This run uses the IHP SG13G2 PDK with a modified .lib file. The gates' delay, capacitance and power values were changed, so the results differ from those of the original IHP SG13G2. The other PDK files (.lef, .gds, wire RC) are unchanged.

File: config.mk
export PLATFORM = ihp-sg13g2
export DESIGN_NAME = mac_sequencer
export DESIGN_NICKNAME = d
export VERILOG_FILES = /design/src/rtl/mac_sequencer.sv
export SDC_FILE = /design/constraint.sdc
export NUM_CORES = 1
export LEC_CHECK = 0
export ABC_CLOCK_PERIOD_IN_PS = 1800
export BUFFER_PORTS_ARGS = -buffer_cell sg13g2_buf_2
export CORE_AREA = 22 22 226 229
export DETAILED_ROUTE_END_ITERATION = 10
export DIE_AREA = 0 0 248 251
export GPL_ROUTABILITY_DRIVEN = 0
export LIB_FILES = /design/modified/sg13g2_stdcell_typ_1p20V_25C.lib
export PLACE_DENSITY = 0.86
export SLEW_MARGIN = 20
export SYNTH_ARGS = -nofsm -noshare
export SYNTH_HDL_FRONTEND = slang
export SYNTH_SLANG_ARGS = --single-unit
File: constraint.sdc
create_clock -name clk -period 1.8 [get_ports clk]
set_input_delay 0.27 -clock clk [delete_from_list [all_inputs] [get_ports clk]]
set_output_delay 0.27 -clock clk [all_outputs]
set_load 0.005 [all_outputs]
File: src/rtl/mac_sequencer.sv
// mac_sequencer: run-level controller for the MAC systolic array.
// Accepts a start command, clears the PE accumulators, streams K operand
// vectors from the operand buffers into the array edge with per-lane skew,
// waits for the array to fill and drain, then pulses done.
//
// Handshake semantics: start is a level request that is honoured only in
// IDLE (there is no ready/ack and no queuing; requests seen in any other
// state are dropped). buf_rd_en is a fire-and-forget read strobe with no
// backpressure: the operand buffers return the addressed word on
// vbuf_data/hbuf_data exactly one cycle after buf_rd_en is high.
module mac_sequencer #(
  parameter int ARR_SIZE      = 4,
  parameter int VERTICAL_BW   = 32,
  parameter int HORIZONTAL_BW = 16,
  parameter int LEN_W         = 8
) (
  input  logic                              clk,
  input  logic                              rst,
  input  logic                              start,
  input  logic                              cfg_mode,
  input  logic [LEN_W-1:0]                  cfg_len,
  output logic                              busy,
  output logic                              done,
  output logic                              buf_rd_en,
  output logic [LEN_W-1:0]                  buf_rd_addr,
  input  logic [VERTICAL_BW*ARR_SIZE-1:0]   vbuf_data,
  input  logic [HORIZONTAL_BW*ARR_SIZE-1:0] hbuf_data,
  output logic [VERTICAL_BW*ARR_SIZE-1:0]   arr_vertical,
  output logic [HORIZONTAL_BW*ARR_SIZE-1:0] arr_horizontal,
  output logic                              arr_mode,
  output logic                              arr_rst,
  output logic [2:0]                        dbg_state
);

  // FSM encoding
  localparam logic [2:0] S_IDLE  = 3'd0;
  localparam logic [2:0] S_CLEAR = 3'd1;
  localparam logic [2:0] S_FEED  = 3'd2;
  localparam logic [2:0] S_DRAIN = 3'd3;
  localparam logic [2:0] S_DONE  = 3'd4;

  // Drain covers 1 cycle of buffer latency, N-1 cycles of lane skew and
  // 2N-1 cycles of propagation through the array: 3N-1 cycles total.
  localparam int             DRAIN_CYCLES = 3 * ARR_SIZE - 1;
  localparam int             DCW          = $clog2(DRAIN_CYCLES + 1);
  localparam logic [DCW-1:0] DRAIN_LOAD   = DCW'(DRAIN_CYCLES - 1);

  logic [2:0]       state;
  logic [2:0]       state_nxt;
  logic [LEN_W-1:0] k_len;
  logic [LEN_W-1:0] addr;
  logic [DCW-1:0]   drain_cnt;
  logic             last_feed;
  logic             d_vld;

  // Last read of the run is the one at address K-1 (only meaningful in FEED,
  // where K is known to be non-zero).
  assign last_feed = (addr == (k_len - LEN_W'(1)));

  // Next-state logic
  always_comb begin
    state_nxt = state;
    case (state)
      S_IDLE:  if (start) state_nxt = S_CLEAR;
      S_CLEAR: state_nxt = (k_len != '0) ? S_FEED : S_DONE;
      S_FEED:  if (last_feed) state_nxt = S_DRAIN;
      S_DRAIN: if (drain_cnt == '0) state_nxt = S_DONE;
      S_DONE:  state_nxt = S_IDLE;
      default: state_nxt = S_IDLE;
    endcase
  end

  // State register
  always_ff @(posedge clk) begin
    if (rst) state <= S_IDLE;
    else     state <= state_nxt;
  end

  // Run configuration, captured only on an accepted start
  always_ff @(posedge clk) begin
    if (rst) begin
      k_len    <= '0;
      arr_mode <= 1'b0;
    end else if ((state == S_IDLE) && start) begin
      k_len    <= cfg_len;
      arr_mode <= cfg_mode;
    end
  end

  // Read address walks 0..K-1 during FEED and parks at 0 otherwise
  always_ff @(posedge clk) begin
    if (rst)                  addr <= '0;
    else if (state == S_FEED) addr <= last_feed ? '0 : addr + LEN_W'(1);
    else                      addr <= '0;
  end

  // Drain down-counter, loaded as FEED hands over to DRAIN
  always_ff @(posedge clk) begin
    if (rst)                                     drain_cnt <= '0;
    else if ((state == S_FEED) && last_feed)     drain_cnt <= DRAIN_LOAD;
    else if ((state == S_DRAIN) && (drain_cnt != '0)) drain_cnt <= drain_cnt - DCW'(1);
  end

  // Buffer data is valid the cycle after a read strobe
  always_ff @(posedge clk) begin
    if (rst) d_vld <= 1'b0;
    else     d_vld <= buf_rd_en;
  end

  // Decoded status outputs
  always_comb begin
    busy        = (state == S_CLEAR) || (state == S_FEED) || (state == S_DRAIN);
    done        = (state == S_DONE);
    buf_rd_en   = (state == S_FEED);
    buf_rd_addr = addr;
    arr_rst     = rst || (state == S_CLEAR);
    dbg_state   = state;
  end

  // Skew path: each lane is zero-gated while no buffer data is valid, then
  // delayed by its lane index so the operands enter the array diagonally.
  // Gating ahead of the delay chain makes idle cycles flow through as zeros.
  for (genvar i = 0; i < ARR_SIZE; i++) begin : g_lane
    logic [VERTICAL_BW-1:0]   v_gated;
    logic [HORIZONTAL_BW-1:0] h_gated;

    assign v_gated = d_vld ? vbuf_data[i*VERTICAL_BW +: VERTICAL_BW] : '0;
    assign h_gated = d_vld ? hbuf_data[i*HORIZONTAL_BW +: HORIZONTAL_BW] : '0;

    if (i == 0) begin : g_direct
      assign arr_vertical[VERTICAL_BW-1:0]     = v_gated;
      assign arr_horizontal[HORIZONTAL_BW-1:0] = h_gated;
    end else begin : g_delay
      logic [VERTICAL_BW-1:0]   v_pipe [i];
      logic [HORIZONTAL_BW-1:0] h_pipe [i];

      // Lane-i delay chain of i registers, cleared by reset
      always_ff @(posedge clk) begin
        if (rst) begin
          for (int j = 0; j < i; j++) begin
            v_pipe[j] <= '0;
            h_pipe[j] <= '0;
          end
        end else begin
          v_pipe[0] <= v_gated;
          h_pipe[0] <= h_gated;
          for (int j = 1; j < i; j++) begin
            v_pipe[j] <= v_pipe[j-1];
            h_pipe[j] <= h_pipe[j-1];
          end
        end
      end

      assign arr_vertical[i*VERTICAL_BW +: VERTICAL_BW]       = v_pipe[i-1];
      assign arr_horizontal[i*HORIZONTAL_BW +: HORIZONTAL_BW] = h_pipe[i-1];
    end
  end

endmodule
File: ihp-sg13g2_excerpts/config.mk
# Excerpt of ihp-sg13g2/config.mk
# A value set with ?= is a default, which the design's own settings replace.
export DONT_USE_CELLS += \
sg13g2_lgcp_1 \
sg13g2_sighold \
sg13g2_slgcp_1 \
sg13g2_dfrbp_2
export MIN_ROUTING_LAYER    ?= Metal2
export MAX_ROUTING_LAYER    ?= Metal5
File: ihp-sg13g2_excerpts/tech.lef
# Excerpt of ihp-sg13g2/lef/sg13g2_tech.lef
LAYER Metal1
  TYPE ROUTING ;
  DIRECTION HORIZONTAL ;
  PITCH 0.42 ;
  WIDTH 0.16 ;
END Metal1
LAYER Metal2
  TYPE ROUTING ;
  DIRECTION VERTICAL ;
  PITCH 0.48 ;
  WIDTH 0.20 ;
END Metal2
LAYER Metal3
  TYPE ROUTING ;
  DIRECTION HORIZONTAL ;
  PITCH 0.42 ;
  WIDTH 0.20 ;
END Metal3
LAYER Metal4
  TYPE ROUTING ;
  DIRECTION VERTICAL ;
  PITCH 0.48 ;
  WIDTH 0.20 ;
END Metal4
LAYER Metal5
  TYPE ROUTING ;
  DIRECTION HORIZONTAL ;
  PITCH 0.42 ;
  WIDTH 0.20 ;
END Metal5
# Excerpt of ihp-sg13g2/lef/sg13g2_stdcell.lef
SITE CoreSite
  CLASS CORE ;
  SIZE 0.48 BY 3.78 ;
END CoreSite
File: ihp-sg13g2_excerpts/setRC.tcl
# Excerpt of ihp-sg13g2/setRC.tcl
# Resistance in kohm and capacitance in pF, per um of wire. Final timing uses extracted values instead.
set_layer_rc -layer Metal2 -resistance 2.53519E-03 -capacitance 1.69121E-04
set_layer_rc -layer Metal3 -resistance 1.54329E-03 -capacitance 1.82832E-04
set_layer_rc -layer Metal4 -resistance 6.31424E-04 -capacitance 1.66454E-04
set_layer_rc -layer Metal5 -resistance 6.84051E-04 -capacitance 8.57431E-05
set_wire_rc -signal -resistance 2.07259E-03 -capacitance 1.73072E-04
set_wire_rc -clock -resistance 2.48603E-03 -capacitance 1.44812E-04
File: ihp-sg13g2_excerpts/modified/cells.lib
/* modified .lib (not the original values) */
/* Excerpt of the modified library that the flow read. Cells: for some kinds of gate, the type with
   the most instances after synthesis (run 1). It also covers part of the worst setup path after
   synthesis (run 1). Delay tables are given for some arcs of that path, cut to the rows and columns
   near its slews and loads. Further tables are examples, with their first few index points only.
   Everything else is left out. */
/* /design/modified/sg13g2_stdcell_typ_1p20V_25C.lib (modified) */
library (sg13g2_stdcell_typ_1p20V_25C) {
  delay_model : table_lookup;
  capacitive_load_unit (1,pf);
  leakage_power_unit : "1pW";
  time_unit : "1ns";
  voltage_unit : "1V";
  input_threshold_pct_fall : 50;
  input_threshold_pct_rise : 50;
  nom_voltage : 1.2;
  output_threshold_pct_fall : 50;
  output_threshold_pct_rise : 50;
  slew_lower_threshold_pct_fall : 20;
  slew_lower_threshold_pct_rise : 20;
  slew_upper_threshold_pct_fall : 80;
  slew_upper_threshold_pct_rise : 80;
  power_lut_template (POWER_7x7ds1) {
    variable_1 : input_transition_time;
    variable_2 : total_output_net_capacitance;
  }
  lu_table_template (TIMING_DELAY_7x7ds1) {
    variable_1 : input_net_transition;
    variable_2 : total_output_net_capacitance;
  }
  power_lut_template (passive_POWER_7x1ds1) {
    variable_1 : input_transition_time;
  }
  cell (sg13g2_a21oi_1) {
    area : 9.072;
    cell_leakage_power : 220.941;
    pin (Y) {
      direction : "output";
      function : "!((A1*A2)+B1)";
    }
    pin (A1) {
      direction : "input";
      capacitance : 0.00443046;
    }
    pin (A2) {
      direction : "input";
      capacitance : 0.00448275;
    }
    pin (B1) {
      direction : "input";
      capacitance : 0.00423109;
    }
  }
  cell (sg13g2_a21oi_2) {
    area : 14.5152;
    pin (Y) {
      direction : "output";
      function : "!((A1*A2)+B1)";
      timing () {
        related_pin : "A1";
        timing_sense : negative_unate;
        timing_type : combinational;
        cell_fall (TIMING_DELAY_7x7ds1) {
          index_1 ("0.174, 0.3294");
          index_2 ("0.001, 0.0468");
          values ( \
            "0.0959917, 0.252862", \
            "0.123698, 0.322332" \
          );
        }
      }
    }
    pin (A1) {
      direction : "input";
      capacitance : 0.00854517;
    }
    pin (A2) {
      direction : "input";
      capacitance : 0.00893801;
    }
    pin (B1) {
      direction : "input";
      capacitance : 0.00829096;
    }
  }
  cell (sg13g2_and2_1) {
    area : 9.072;
    cell_leakage_power : 185.774;
    pin (X) {
      direction : "output";
      function : "(A*B)";
      timing () {
        related_pin : "A";
        timing_sense : positive_unate;
        timing_type : combinational;
        cell_rise (TIMING_DELAY_7x7ds1) {
          index_1 ("0.0186, 0.0966, 0.174");
          index_2 ("0.001, 0.0234");
          values ( \
            "0.0815459, 0.166151", \
            "0.121139, 0.206941", \
            "0.147122, 0.23394" \
          );
        }
      }
      internal_power () {
        related_pin : "B";
        rise_power (POWER_7x7ds1) {
          index_1 ("0.0186, 0.0966");
          index_2 ("0.001, 0.0234");
          values ( \
            "0.014939, 0.0157084", \
            "0.0144677, 0.0151565" \
          );
        }
      }
    }
    pin (A) {
      direction : "input";
      capacitance : 0.00279682;
    }
    pin (B) {
      direction : "input";
      capacitance : 0.00278973;
    }
  }
  cell (sg13g2_buf_1) {
    area : 7.2576;
    cell_leakage_power : 148.928;
    pin (X) {
      direction : "output";
      function : "A";
    }
    pin (A) {
      direction : "input";
      capacitance : 0.00248973;
    }
  }
  cell (sg13g2_buf_8) {
    area : 23.5872;
    pin (X) {
      direction : "output";
      function : "A";
      timing () {
        related_pin : "A";
        timing_sense : positive_unate;
        timing_type : combinational;
        cell_fall (TIMING_DELAY_7x7ds1) {
          index_1 ("0.0966, 0.174");
          index_2 ("0.001, 0.1872");
          values ( \
            "0.100198, 0.166951", \
            "0.124937, 0.193854" \
          );
        }
      }
    }
    pin (A) {
      direction : "input";
      capacitance : 0.00942236;
    }
  }
  cell (sg13g2_dfrbpq_1) {
    area : 48.9888;
    cell_leakage_power : 985.296;
    pin (Q) {
      direction : "output";
      function : "IQ";
      timing () {
        related_pin : "CLK";
        timing_sense : non_unate;
        timing_type : rising_edge;
        cell_fall (TIMING_DELAY_7x7ds1) {
          index_1 ("0.0186, 0.0966, 0.174");
          index_2 ("0.001, 0.0234");
          values ( \
            "0.195942, 0.26558", \
            "0.243705, 0.313503", \
            "0.275815, 0.345576" \
          );
        }
      }
    }
    pin (CLK) {
      direction : "input";
      capacitance : 0.00288047;
      internal_power () {
        rise_power (passive_POWER_7x1ds1) {
          index_1 ("0.0186, 0.0966, 0.174");
          values ( \
            "0.0122619, 0.0118332, 0.0118625" \
          );
        }
      }
    }
    pin (D) {
      direction : "input";
      capacitance : 0.0014764;
    }
    pin (RESET_B) {
      direction : "input";
      capacitance : 0.00529013;
    }
    ff (IQ,IQN) {
      clear : "RESET_B'";
      clocked_on : "CLK";
      next_state : "D";
    }
  }
  cell (sg13g2_inv_1) {
    area : 5.4432;
    cell_leakage_power : 140.497;
    pin (Y) {
      direction : "output";
      function : "!(A)";
      timing () {
        related_pin : "A";
        timing_sense : negative_unate;
        timing_type : combinational;
        cell_rise (TIMING_DELAY_7x7ds1) {
          index_1 ("0.0186, 0.0966");
          index_2 ("0.001, 0.0234");
          values ( \
            "0.0250889, 0.103574", \
            "0.0485967, 0.155402" \
          );
        }
      }
    }
    pin (A) {
      direction : "input";
      capacitance : 0.00424383;
    }
  }
  cell (sg13g2_mux2_1) {
    area : 18.144;
    cell_leakage_power : 369.509;
    pin (X) {
      direction : "output";
      function : "(!S*A0)+(S*A1)";
      timing () {
        related_pin : "A0";
        timing_sense : positive_unate;
        timing_type : combinational;
        cell_rise (TIMING_DELAY_7x7ds1) {
          index_1 ("0.0186, 0.0966");
          index_2 ("0.001, 0.0234, 0.039");
          values ( \
            "0.0614324, 0.116346, 0.150862", \
            "0.0890472, 0.144219, 0.178811" \
          );
        }
      }
    }
    pin (A0) {
      direction : "input";
      capacitance : 0.00344788;
    }
    pin (A1) {
      direction : "input";
      capacitance : 0.00357692;
    }
    pin (S) {
      direction : "input";
      capacitance : 0.00626238;
    }
  }
  cell (sg13g2_nand2_1) {
    area : 7.2576;
    cell_leakage_power : 105.619;
    pin (Y) {
      direction : "output";
      function : "!(A*B)";
      timing () {
        related_pin : "A";
        timing_sense : negative_unate;
        timing_type : combinational;
        cell_rise (TIMING_DELAY_7x7ds1) {
          index_1 ("0.0186, 0.0966");
          index_2 ("0.001, 0.0234, 0.039");
          values ( \
            "0.0293062, 0.11205, 0.167824", \
            "0.0563802, 0.167072, 0.224835" \
          );
        }
      }
    }
    pin (A) {
      direction : "input";
      capacitance : 0.00323224;
    }
    pin (B) {
      direction : "input";
      capacitance : 0.00333549;
    }
  }
  cell (sg13g2_nor2b_1) {
    area : 9.072;
    cell_leakage_power : 259.213;
    pin (Y) {
      direction : "output";
      function : "!(A+!B_N)";
      internal_power () {
        related_pin : "B_N";
        rise_power (POWER_7x7ds1) {
          index_1 ("0.0186, 0.0966");
          index_2 ("0.001, 0.0234, 0.039");
          values ( \
            "0.00536998, 0.00557584, 0.00556114", \
            "0.00524736, 0.00551086, 0.00562616" \
          );
        }
      }
    }
    pin (A) {
      direction : "input";
      capacitance : 0.00342047;
    }
    pin (B_N) {
      direction : "input";
      capacitance : 0.00265114;
    }
  }
  cell (sg13g2_nor4_2) {
    area : 21.7728;
    pin (Y) {
      direction : "output";
      function : "!(A+B+C+D)";
      timing () {
        related_pin : "A";
        timing_sense : negative_unate;
        timing_type : combinational;
        cell_rise (TIMING_DELAY_7x7ds1) {
          index_1 ("0.0186, 0.0966, 0.174");
          index_2 ("0.001, 0.0468, 0.078");
          values ( \
            "0.150125, 0.521254, 0.770167", \
            "0.184491, 0.556362, 0.806169", \
            "0.206974, 0.582733, 0.832823" \
          );
        }
      }
    }
    pin (A) {
      direction : "input";
      capacitance : 0.00673789;
    }
    pin (B) {
      direction : "input";
      capacitance : 0.00668908;
    }
    pin (C) {
      direction : "input";
      capacitance : 0.00663631;
    }
    pin (D) {
      direction : "input";
      capacitance : 0.00647474;
    }
  }
  cell (sg13g2_o21ai_1) {
    area : 9.072;
    cell_leakage_power : 169.698;
    pin (Y) {
      direction : "output";
      function : "!((A1+A2)*B1)";
      timing () {
        related_pin : "A1";
        timing_sense : negative_unate;
        timing_type : combinational;
        cell_rise (TIMING_DELAY_7x7ds1) {
          index_1 ("0.0186, 0.0966");
          index_2 ("0.001, 0.0234");
          values ( \
            "0.0782046, 0.261644", \
            "0.111558, 0.299557" \
          );
        }
      }
    }
    pin (A1) {
      direction : "input";
      capacitance : 0.00502361;
    }
    pin (A2) {
      direction : "input";
      capacitance : 0.00497749;
    }
    pin (B1) {
      direction : "input";
      capacitance : 0.00478235;
    }
  }
  cell (sg13g2_or4_2) {
    area : 16.3296;
    cell_leakage_power : 348.674;
    pin (X) {
      direction : "output";
      function : "(A+B+C+D)";
      timing () {
        related_pin : "A";
        timing_sense : positive_unate;
        timing_type : combinational;
        cell_rise (TIMING_DELAY_7x7ds1) {
          index_1 ("0.0186, 0.0966, 0.174");
          index_2 ("0.001, 0.0468, 0.078");
          values ( \
            "0.0590633, 0.116536, 0.150247", \
            "0.0935552, 0.151218, 0.1849", \
            "0.118664, 0.177696, 0.21116" \
          );
        }
      }
    }
    pin (A) {
      direction : "input";
      capacitance : 0.00356941;
    }
    pin (B) {
      direction : "input";
      capacitance : 0.00346823;
    }
    pin (C) {
      direction : "input";
      capacitance : 0.00342426;
    }
    pin (D) {
      direction : "input";
      capacitance : 0.0033055;
    }
  }
  cell (sg13g2_tiehi) {
    area : 7.2576;
    cell_leakage_power : 71.4213;
    pin (L_HI) {
      direction : "output";
      function : "1";
    }
  }
  cell (sg13g2_xnor2_1) {
    area : 14.5152;
    cell_leakage_power : 237.616;
    pin (Y) {
      direction : "output";
      function : "!(A^B)";
      timing () {
        related_pin : "A";
        timing_sense : non_unate;
        timing_type : combinational;
        cell_rise (TIMING_DELAY_7x7ds1) {
          index_1 ("0.0186, 0.0966");
          index_2 ("0.001, 0.0234, 0.039");
          values ( \
            "0.0630995, 0.216241, 0.320563", \
            "0.0950478, 0.253556, 0.3583" \
          );
        }
      }
    }
    pin (A) {
      direction : "input";
      capacitance : 0.00787051;
    }
    pin (B) {
      direction : "input";
      capacitance : 0.00712363;
    }
  }
}
(results with the modified .lib)
# Use of the excerpt's cells after synthesis (run 1)
[synth_cell_usage] lib_cell="dfrbpq_1" n=313 area_um2=15333.5
[synth_cell_usage] lib_cell="and2_1" n=208 area_um2=1887.0
[synth_cell_usage] lib_cell="nor2b_1" n=152 area_um2=1378.9
[synth_cell_usage] lib_cell="buf_1" n=142 area_um2=1030.6
[synth_cell_usage] lib_cell="a21oi_1" n=14 area_um2=127.0
[synth_cell_usage] lib_cell="nand2_1" n=12 area_um2=87.1
[synth_cell_usage] lib_cell="mux2_1" n=10 area_um2=181.4
[synth_cell_usage] lib_cell="xnor2_1" n=10 area_um2=145.2
[synth_cell_usage] lib_cell="o21ai_1" n=7 area_um2=63.5
[synth_cell_usage] lib_cell="inv_1" n=5 area_um2=27.2
[synth_cell_usage] lib_cell="buf_8" n=3 area_um2=70.8
[synth_cell_usage] lib_cell="nor4_2" n=1 area_um2=21.8
[synth_cell_usage] lib_cell="or4_2" n=1 area_um2=16.3
[synth_cell_usage] lib_cell="a21oi_2" n=1 area_um2=14.5
[synth_cell_usage] lib_cell="tiehi" n=1 area_um2=7.3
[synth_cell_usage] lib_cell="other types (18)" n=45 area_um2=511.5
[synth_cell_usage] lib_cell="total" n=925 area_um2=20903.6

# Cell delays on the worst setup path before layout (run 1)
# No wires, ideal clock.
[synth_path_start] kind="register -> register" launch_clk_at_ns=0.0000
[synth_path_arcs] lib_cell="dfrbpq_1" pins="CLK->Q" edges="rise->fall" in_slew_ns=0.0000 fanout=1 output_load_pF=0.0184 arc_delay_ns=0.2387
[synth_path_arcs] lib_cell="buf_16" pins="A->X" edges="fall->fall" in_slew_ns=0.0819 fanout=7 output_load_pF=0.0270 arc_delay_ns=0.0979
[synth_path_arcs] lib_cell="nor4_2" pins="A->Y" edges="fall->rise" in_slew_ns=0.0232 fanout=4 output_load_pF=0.0165 arc_delay_ns=0.2776
[synth_path_arcs] lib_cell="a21oi_1" pins="A2->Y" edges="rise->fall" in_slew_ns=0.2727 fanout=1 output_load_pF=0.0049 arc_delay_ns=0.1563
[synth_path_arcs] lib_cell="o21ai_1" pins="A1->Y" edges="fall->rise" in_slew_ns=0.0947 fanout=2 output_load_pF=0.0124 arc_delay_ns=0.2068
[synth_path_arcs] lib_cell="a21oi_2" pins="A1->Y" edges="rise->fall" in_slew_ns=0.1888 fanout=2 output_load_pF=0.0136 arc_delay_ns=0.1429
[synth_path_arcs] lib_cell="buf_8" pins="A->X" edges="fall->fall" in_slew_ns=0.1020 fanout=10 output_load_pF=0.0438 arc_delay_ns=0.1173
[synth_path_arcs] lib_cell="a21o_1" pins="A1->X" edges="fall->fall" in_slew_ns=0.0344 fanout=1 output_load_pF=0.0015 arc_delay_ns=0.1184
[synth_capture] arrival_ns=1.3558 t_required_ns=1.6466 setup_slack_ns=0.2908

(results with the modified .lib)
==> results of run 1 <==
what timing repair did:
item,in CTS,in global routing
hold buffers,0,0
gates resized for setup,0,3
setup endpoints to repair,0,17
hold endpoints to repair,0,0
cell usage after synthesis (all sizes together):
cell and count:
a221oi 2, xnor2 10, tiehi 1, nor3 7, inv 5, nand2 12, dfrbpq 313, and2 208
a21o 2, or2 1, buf 146, nand4 1, nand3b 2, or3 1, nor4 5, nor2 10
o21ai 7, xor2 3, or4 2, a22oi 3, mux2 11, a21oi 15, nand2b 2, nand3 3
nor2b 152, and4 1
cells by family (layout without fill, tap and decap cells):
logic type | Yosys count | after routing | share of synthesized area, %
AOI/OAI and AO/OA | 29 | 29 | 1.40
buffers and inverters | 151 | 544 | 5.62
other | 1 | 313 | 0.0347
DFF | 313 | 313 | 73.4
xor gates and xnor gates | 13 | 13 | 0.903
and+or+nand+nor | 407 | 407 | 17.7
muxes | 11 | 11 | 0.963
area by class of cell:
type	count	area, sq um
Clock buffer	51	2080
Fill cell	1781	13100
Inverter	5	27.2
Multi-Input combinational cell	460	4400
Sequential cell	313	15300
Tie cell	313	2270
Timing Repair Buffer	488	4300
path summary, 6_finish.rpt:
check	slack [ps]	from	depth (start not counted)	to
min	130	hbuf_data[35]	2	g_lane[2].g_delay.h_pipe[0][3]
max reg2reg	170	k_len[0]	6	buf_rd_addr[0]
min reg2reg	340	g_lane[3].g_delay.v_pipe[0][51]	1	g_lane[3].g_delay.v_pipe[0][83]
max	150	d_vld	6	arr_horizontal[13]
routing by layer:
metal	vias to the layer above	share of wire, %	GRT usage, %	wire [um]
Metal1	4136	-	-	-
Metal3	77	38	12.5	16300
Metal2	3089	60	24.6	25800
Metal5	-	0	0	0
Metal4	0	1.7	0.0787	723
sequential cells by signal, summed over array words and instances (netlist names):
signal,flops
g_lane.g_delay.v_pipe,192
g_lane.g_delay.h_pipe,96
buf_rd_addr,8
k_len,8
drain_cnt,4
dbg_state,3
arr_mode,1
d_vld,1
critical path: stages, from the launching register on:
cell      delay, ps
dfrbpq_2        280
buf_1           150
buf_1           140
buf_1           130
buf_1           150
and2_1          140
buf_2            80
power groups by stage:
stage               logic [mW]  registers (mW)  clock network (mW)
floorplan                0.883            11.0                   0
global placement          1.37            11.0                   0
detailed placement        1.41            11.0                   0
CTS                       1.42            10.9                8.36
global route              1.56            10.9                8.60
finish                    1.44            10.9                8.29
per-stage QoR:
step,power (mW),hold slack [ps],util (%),setup WS (ps),instance area (sq um)
5_1_grt,21.1,85.6,68.4,4.86,28400
2_1_floorplan,11.8,326,-,291,23200
3_5_place_dp,12.4,327,63.4,130,26300
4_1_cts,20.7,96.0,68.4,73.0,28400
6_report,20.6,129,68.4,151,28400
3_3_place_gp,12.3,326,63.3,190,26300
==> flow_summary.json, run 1 <==
{
  "status": "finished, final reports clean",
  "internal_power_mw": 18.0,
  "diodes": 0,
  "synthTopCellsByArea": "dfrbpq_1, and2_1, nor2b_1",
  "yosys_warnings": 3,
  "overflow": 0,
  "clk_pin_slew_ps": 30,
  "postCtsSetupBuffers": 0,
  "die_width_um": 248,
  "rsz0062_at_grt": "no",
  "cts_buffer_depth": 3,
  "synth_top_area_share_pct": 73.4,
  "end_kind": "primary output",
  "yosysTopAreaCell": "dfrbpq_1",
  "max_freq_mhz": 606,
  "final_common_cell": "buf_2",
  "p_per_area_nw_per_um2": 726,
  "worst-slew-pin-transition_ps": 532,
  "grt_pass1_vias": 7730,
  "nets": 1834,
  "grt_usage_pct": 8.91,
  "switchingPower_mw": 2.64,
  "cts_root_buf": "buf_8",
  "avgRoutedWirePerCell_um": 26.3,
  "seqPwrFrac_pct": 52.8,
  "finalWirelength_mm": 42.9,
  "vias_per_cell": 4.48,
  "cts.sinks": 313,
  "drcViolationCount": 0,
  "netlist_instances": 925,
  "first_pass_iters": 4,
  "fanout_violations": 0,
  "grt_pass1_wl_mm": 61.4,
  "cts_made_buffers": 49,
  "clk_latency_ps": 310,
  "instances_no_fill": 1630,
  "p_leak_nw": 1420,
  "synth_area_per_cell_sq_um": 22.6,
  "syn_to_final_growth_pct": 35.9,
  "antenna_found_initial": 0,
  "crit_required_ps": 1530,
  "fp.dieH_um": 251,
  "antenna_left": 0,
  "synth_cell_types": 33,
  "path_class": "reg -> out",
  "place.port_buffers": 411,
  "p_sw_share_pct": 12.8,
  "setup_tns_ps": 0,
  "fin_crit_sh_pct": 91.6,
  "fp.dieArea_sq_um": 62200,
  "arrival_ps": 1380,
  "hold_path.class": "in -> reg",
  "yosys_register_bits": 313,
  "core_area_sq_um": 41500,
  "drive_gt1_share_pct": 29.0,
  "std_cell_rows": 54,
  "final_cell_mix": "buf_2, tiehi, dfrbpq_1",
  "placed_cells": 1579,
  "combinationalPowerShare_pct": 7.0,
  "taps": 0,
  "hold_viol_final": 0,
  "worstPathMaxFanout": 8,
  "power.ir.vdd_worst_uv": 6690,
  "via_count": 7302,
  "grt_max_degree": 9,
  "slew_headroom_pct": 78.8,
  "layout_min_cycle_time_ps": 1650,
  "synthesis.area_sq_um": 20900,
  "drt-initial-drc-count": 276,
  "setup_viol": 0,
  "critPathLaunchType": "flop",
  "drv_slew": 0,
  "htreeDepth": 3,
  "pin_count": 412,
  "clockPowerShare_pct": 40.2,
  "fin_skew_ps": 5.32,
  "dp_hpwl_mm": 34.8,
  "cts_tree": "done",
  "drv_cap": 0,
  "seq_area_frac_synth_pct": 73.4,
  "start_util_pct": 50.3
}
(Power assumes the default switching activity.)
==> run 2: changes to the inputs <==
==> config.mk (replaced) <==
export PLATFORM = ihp-sg13g2
export DESIGN_NAME = mac_sequencer
export DESIGN_NICKNAME = d
export VERILOG_FILES = /design/src/rtl/mac_sequencer.sv
export SDC_FILE = /design/constraint.sdc
export NUM_CORES = 1
export LEC_CHECK = 0
export ABC_CLOCK_PERIOD_IN_PS = 1300
export BUFFER_PORTS_ARGS = -buffer_cell sg13g2_buf_2
export CORE_AREA = 22 22 237 240
export DETAILED_ROUTE_END_ITERATION = 10
export DIE_AREA = 0 0 259 262
export GPL_ROUTABILITY_DRIVEN = 0
export LIB_FILES = /design/modified/sg13g2_stdcell_typ_1p20V_25C.lib
export PLACE_DENSITY = 0.81
export SLEW_MARGIN = 20
export SYNTH_ARGS = -nofsm -noshare
export SYNTH_HDL_FRONTEND = slang
export SYNTH_SLANG_ARGS = --single-unit
==> constraint.sdc (replaced) <==
create_clock -name clk -period 1.3 [get_ports clk]
set_input_delay 0.195 -clock clk [delete_from_list [all_inputs] [get_ports clk]]
set_output_delay 0.195 -clock clk [all_outputs]
set_load 0.005 [all_outputs]
(results with the modified .lib)
==> run 2 against run 1 <==
Against the previous run:
- the run now ends with negative setup slack unresolved
- flip-flop and latch count unchanged
- setup slack lost 290 ps
- clock skew increased by 5.9 ps
- cell count is 3.2% higher
- count of clock-buffer cells in the layout unchanged
- clock power rose by 39%
- sequential power increased by 39%
- register-to-register slack worse by 310 ps
- combinational power is 81% higher
- largest power group unchanged
==> flow_summary.json, run 2 (synthesis results as in run 1) <==
{
  "registers.top_by_ff_count": "g_lane.g_delay.v_pipe",
  "via_count": 7468,
  "cts_buffer_depth": 3,
  "grt_usage_pct": 8.01,
  "grt_pass1_wl_mm": 61.0,
  "routedLengthmetal2_mm": 26.0,
  "p_leak_nw": 1720,
  "fin_skew_ps": 11.2,
  "finalWirelength_mm": 42.9,
  "n_fill_cell": 2181,
  "wl_metal3_mm": 16.5,
  "antenna_left": 0,
  "crit_required_ps": 1420,
  "overflow": 0,
  "cpMostUsedCell": "a21oi_2",
  "slowest_delay_ps": 250,
  "critPathLaunchType": "flop",
  "reg_top3": "g_lane.g_delay.v_pipe (192), g_lane.g_delay.h_pipe (96)",
  "dp_hpwl_mm": 34.8,
  "clk_latency_ps": 310,
  "slew_headroom_pct": 89.8,
  "worstPathMaxFanout": 4,
  "layout_setup_ws_ps": -140,
  "arrival_ps": 1560,
  "vias_per_cell": 4.44,
  "final_common_cell": "buf_2",
  "antenna_found_initial": 0,
  "layout_min_cycle_time_ps": 1440,
  "largest_reg_flops": 192,
  "path_class": "reg -> reg",
  "pin_count": 412,
  "rsz0062_at_grt": "yes",
  "cts_made_buffers": 49,
  "fp.dieArea_sq_um": 67900,
  "core_area_sq_um": 46200,
  "path_cells": "nor4_2 -> buf_2 -> a21oi_2 -> a22oi_1 -> a21oi_2 -> buf_1 -> a221oi_1",
  "taps": 0,
  "cts.sinks": 313,
  "drv_slew": 0,
  "ff2ff_setup_slack_ps": -140,
  "drcViolationCount": 0,
  "hold_path.class": "in -> reg",
  "syn_to_final_growth_pct": 39.8,
  "htreeDepth": 3,
  "fanout_violations": 0,
  "violations": "negative setup slack",
  "clk_pin_slew_ps": 30,
  "nets": 1886,
  "placed_area_sq_um": 26600,
  "grt_max_degree": 9,
  "grt_pass1_vias": 7811,
  "std_cell_rows": 57,
  "drv_cap": 0,
  "hold_viol_final": 0,
  "diodes": 0,
  "avgRoutedWirePerCell_um": 25.5,
  "crit_family": "compound AO/OA/AOI/OAI gates",
  "power.ir.vdd_worst_uv": 20600,
  "worst-slew-pin-transition_ps": 257,
  "setup_viol": 15,
  "p_per_area_nw_per_um2": 1000,
  "fp.dieH_um": 262,
  "worst_path_max_delay_cell": "dfrbpq_2",
  "final_cell_mix": "buf_2, tiehi, dfrbpq_1",
  "cts_tree": "done",
  "place_ws_ps": -230,
  "start_util_pct": 45.2,
  "status": "finished with violations",
  "wl_metal4_um": 463,
  "first_pass_iters": 6,
  "final_cell_area_sq_um": 29200,
  "end_kind": "flop",
  "drt-initial-drc-count": 240,
  "cts_root_buf": "buf_8",
  "fin_crit_sh_pct": 111,
  "die_width_um": 259,
  "max_freq_mhz": 695,
  "drive_gt1_share_pct": 31.9,
  "place.port_buffers": 411,
  "worst-path-buf-inv": 2
}
run 2: cell types whose count changed in the layout (fill, tap and decap cells not counted), sizes merged:
cell	delta
buf	+52
run 2: routing by layer:
layer | global-route usage [%] | vias up | part of all wire [%]
Metal1 | - | 4248 | -
Metal2 | 21.8 | 3137 | 61
Metal3 | 11.3 | 81 | 38
Metal4 | 0 | 2 | 1.1
Metal5 | 0 | - | 0.0093
run 2: final timing paths:
kind,start,to,cells after the start
worst min-delay path,vbuf_data[75],g_lane[2].g_delay.v_pipe[0][11],2
worst min register to register,g_lane[3].g_delay.v_pipe[0][32],g_lane[3].g_delay.v_pipe[0][64],1
worst max-delay path,k_len[2],drain_cnt[2],7
worst max register to register,k_len[2],drain_cnt[2],7
run 2: timing repair:
action	CTS	global route
hold buffers	0	0
setup endpoints to repair	63	58
resized for setup	40	31
setup buffers	12	6
pin swaps	11	18
hold endpoints to repair	0	0
run 2: report_power, final:
| part | switching [mW] | total, mW | internal (mW) |
|---|---|---|---|
| combinational | 0.949 | 2.61 | 1.66 |
| clock | 2.76 | 11.5 | 8.75 |
| sequential | 0.103 | 15.1 | 15.0 |
| total | 3.81 | 29.2 | 25.4 |
run 2: layout make-up:
cell class              count  area, sq um  area share (%)
repair buffers            540         4990            17.1
flip-flops and latches    313        15300            52.5
inverters                   5         30.8           0.106
tie cells                 313         2270            7.78
clock buffers              51         2080            7.12
multi-input cells         460         4490            15.4
run 2: metrics by stage:
stage                     setup TNS [ps]  util (%)  instances  power (mW)  hold WS, ps
after floorplan                    -1630         -       1237        16.4          305
after global placement             -1830      57.6       1614        17.3          327
after detailed placement           -2260      57.6       1614        17.3          327
after CTS                          -1020      62.7       1677        29.1         19.4
after global routing               -2900      63.2       1682        29.8         6.51
final                              -1550      63.2       1682        29.2         53.4
==> run 3: changes to the inputs <==
--- a/config.mk
+++ b/config.mk
@@ -7,12 +7,12 @@
 export LEC_CHECK = 0
 export ABC_CLOCK_PERIOD_IN_PS = 1300
 export BUFFER_PORTS_ARGS = -buffer_cell sg13g2_buf_2
-export CORE_AREA = 22 22 237 240
+export CORE_AREA = 22 22 313 316
 export DETAILED_ROUTE_END_ITERATION = 10
-export DIE_AREA = 0 0 259 262
+export DIE_AREA = 0 0 335 338
 export GPL_ROUTABILITY_DRIVEN = 0
 export LIB_FILES = /design/modified/sg13g2_stdcell_typ_1p20V_25C.lib
-export PLACE_DENSITY = 0.81
+export PLACE_DENSITY = 0.51
 export SLEW_MARGIN = 20
 export SYNTH_ARGS = -nofsm -noshare
 export SYNTH_HDL_FRONTEND = slang
(results with the modified .lib)
==> run 3 against run 2 <==
Against the previous run:
- the run still ends with negative setup slack unresolved
- utilization shrank 28 points
- via count grew 0.74%
- non-clock buffer count grew 23
- routed wire length grew 8.4%
- maximum frequency shrank 2.0%
- total power grew 4.2%
- critical path depth is the same
- design area grew 1.9%
- sequential power is essentially flat
- cell count grew 1.4%
- highest routed layer is now Metal4
==> flow_summary.json, run 3 (synthesis results as in run 1) <==
{
  "die_width_um": 335,
  "dp_hpwl_mm": 37.8,
  "fp.dieArea_sq_um": 113000,
  "drcViolationCount": 0,
  "n_fill_cell": 5410,
  "grt_pass1_wl_mm": 66.8,
  "syn_to_final_growth_pct": 42.3,
  "worst-path-buf-inv": 2,
  "clk_latency_ps": 280,
  "final_cell_mix": "buf_2, tiehi, dfrbpq_1",
  "crit_family": "compound AO/OA/AOI/OAI gates",
  "switchingPower_mw": 4.06,
  "max_freq_mhz": 681,
  "registers.top_by_ff_count": "g_lane.g_delay.v_pipe",
  "critPathLaunchType": "flop",
  "std_cell_rows": 77,
  "start_util_pct": 24.7,
  "status": "finished with violations",
  "finalWirelength_mm": 46.5,
  "ff2ff_setup_slack_ps": -170,
  "grt_max_degree": 9,
  "seqPwrFrac_pct": 49.6,
  "antenna_left": 0,
  "overflow": 0,
  "cts_root_buf": "buf_16",
  "grt_usage_pct": 5.33,
  "first_pass_iters": 4,
  "arrival_ps": 1580,
  "final_cell_area_sq_um": 29800,
  "pin_count": 412,
  "layout_min_cycle_time_ps": 1470,
  "place.port_buffers": 411,
  "path_class": "reg -> reg",
  "clockPowerShare_pct": 41.5,
  "avgRoutedWirePerCell_um": 27.3,
  "hold_path.class": "in -> reg",
  "worst-slew-pin-transition_ps": 247,
  "nets": 1909,
  "clk_pin_slew_ps": 30,
  "cts_tree": "done",
  "slowest_delay_ps": 270,
  "drive_gt1_share_pct": 32.1,
  "crit_required_ps": 1410,
  "drt-initial-drc-count": 215,
  "p_sw_share_pct": 13.3,
  "path_cells": "nor4_2 -> buf_2 -> and2_1 -> a22oi_1 -> a21oi_2 -> buf_8 -> a21oi_2",
  "via_count": 7523,
  "power.ir.vdd_worst_uv": 37400,
  "violations": "negative setup slack",
  "vias_per_cell": 4.41,
  "setup_viol": 14,
  "fanout_violations": 0,
  "htreeDepth": 3,
  "drv_slew": 0,
  "whs_ps": 88.0,
  "hold_viol_final": 0,
  "worst_path_max_delay_cell": "dfrbpq_2",
  "p_per_area_nw_per_um2": 1020,
  "end_kind": "flop",
  "combinationalPowerShare_pct": 8.9,
  "grt_pass1_vias": 8490,
  "slew_headroom_pct": 90.2,
  "reg_top3": "g_lane.g_delay.v_pipe (192), g_lane.g_delay.h_pipe (96)",
  "cts.sinks": 313,
  "cts_made_buffers": 49,
  "rsz0062_at_grt": "yes",
  "final_common_cell": "buf_2",
  "cts_hold_buf": 0,
  "drv_cap": 0,
  "antenna_found_initial": 1,
  "worstPathMaxFanout": 8,
  "p_leak_nw": 4590,
  "cpMostUsedCell": "a21oi_2",
  "placed_area_sq_um": 26800,
  "cts_buffer_depth": 3,
  "fin_crit_sh_pct": 113,
  "internal_power_mw": 26.4,
  "core_area_sq_um": 84700,
  "layout_setup_ws_ps": -169,
  "taps": 0,
  "diodes": 0,
  "fin_skew_ps": 8.48,
  "largest_reg_flops": 192,
  "fp.dieH_um": 338
}
[run 3: changes by cell type in the layout (fill, tap and decap cells not counted), sizes merged]
cell	delta
buf	+23
[run 3: worst register-to-register path, stage by stage, from the launching register on]
cell and delay (ps):
dfrbpq_2 270, nor4_2 170, buf_2 150, and2_1 140
a22oi_1 130, a21oi_2 210, buf_8 150, a21oi_2 80
[run 3: worst paths after layout]
path                                                       from                         endpoint  depth (start not counted)
worst min register to register  g_lane[3].g_delay.v_pipe[0][43]  g_lane[3].g_delay.v_pipe[0][75]                          1
worst min-delay path                             vbuf_data[106]  g_lane[3].g_delay.v_pipe[0][10]                          2
worst max register to register                         k_len[0]                   buf_rd_addr[6]                          7
worst max-delay path                                   k_len[0]                   buf_rd_addr[6]                          7
[run 3: repair_timing]
item                       in CTS  in global routing
setup buffers                  24                  8
setup endpoints to repair      66                 50
resized for setup              46                 35
hold endpoints to repair        0                  0
pin swaps                      11                 15
gates cloned                    0                  0
[run 3: through the flow]
step                total power, mW  TNS, ps  setup slack [ps]  instances  utilization, %
finish                         30.5    -2100              -169       1705            35.1
floorplan                      16.4    -1630              -167       1237               -
global route                   31.3    -3690              -258       1705            35.1
global placement               17.4    -2860              -249       1625            31.6
CTS                            30.4    -1720              -147       1699            34.8
detailed placement             17.4   -15910              -292       1628            31.6
[run 3: power by group through the flow]
stage	clock network (mW)	logic [mW]	registers (mW)
floorplan	0	1.22	15.2
global route	13.2	2.92	15.1
finish	12.6	2.72	15.1
global placement	0	2.20	15.2
CTS	12.9	2.47	15.1
detailed placement	0	2.21	15.2
[run 3: layer usage]
metal,vias to the layer above,GRT usage (%),wire length [um],part of all wire (%)
Metal1,4298,-,-,-
Metal4,0,0,121,0.26
Metal5,-,0,0,0
Metal3,28,8.78,20400,44
Metal2,3197,13.0,26000,56
[run 3: final cells by class]
| cell class | count | area (sq um) | share of cell area [%] |
|---|---|---|---|
| clock buffers | 51 | 2280 | 7.65 |
| inverters | 5 | 27.2 | 0.0915 |
| multi-input cells | 460 | 4530 | 15.2 |
| flip-flops and latches | 313 | 15300 | 51.6 |
| tie cells | 313 | 2270 | 7.63 |
| repair buffers | 563 | 5310 | 17.8 |
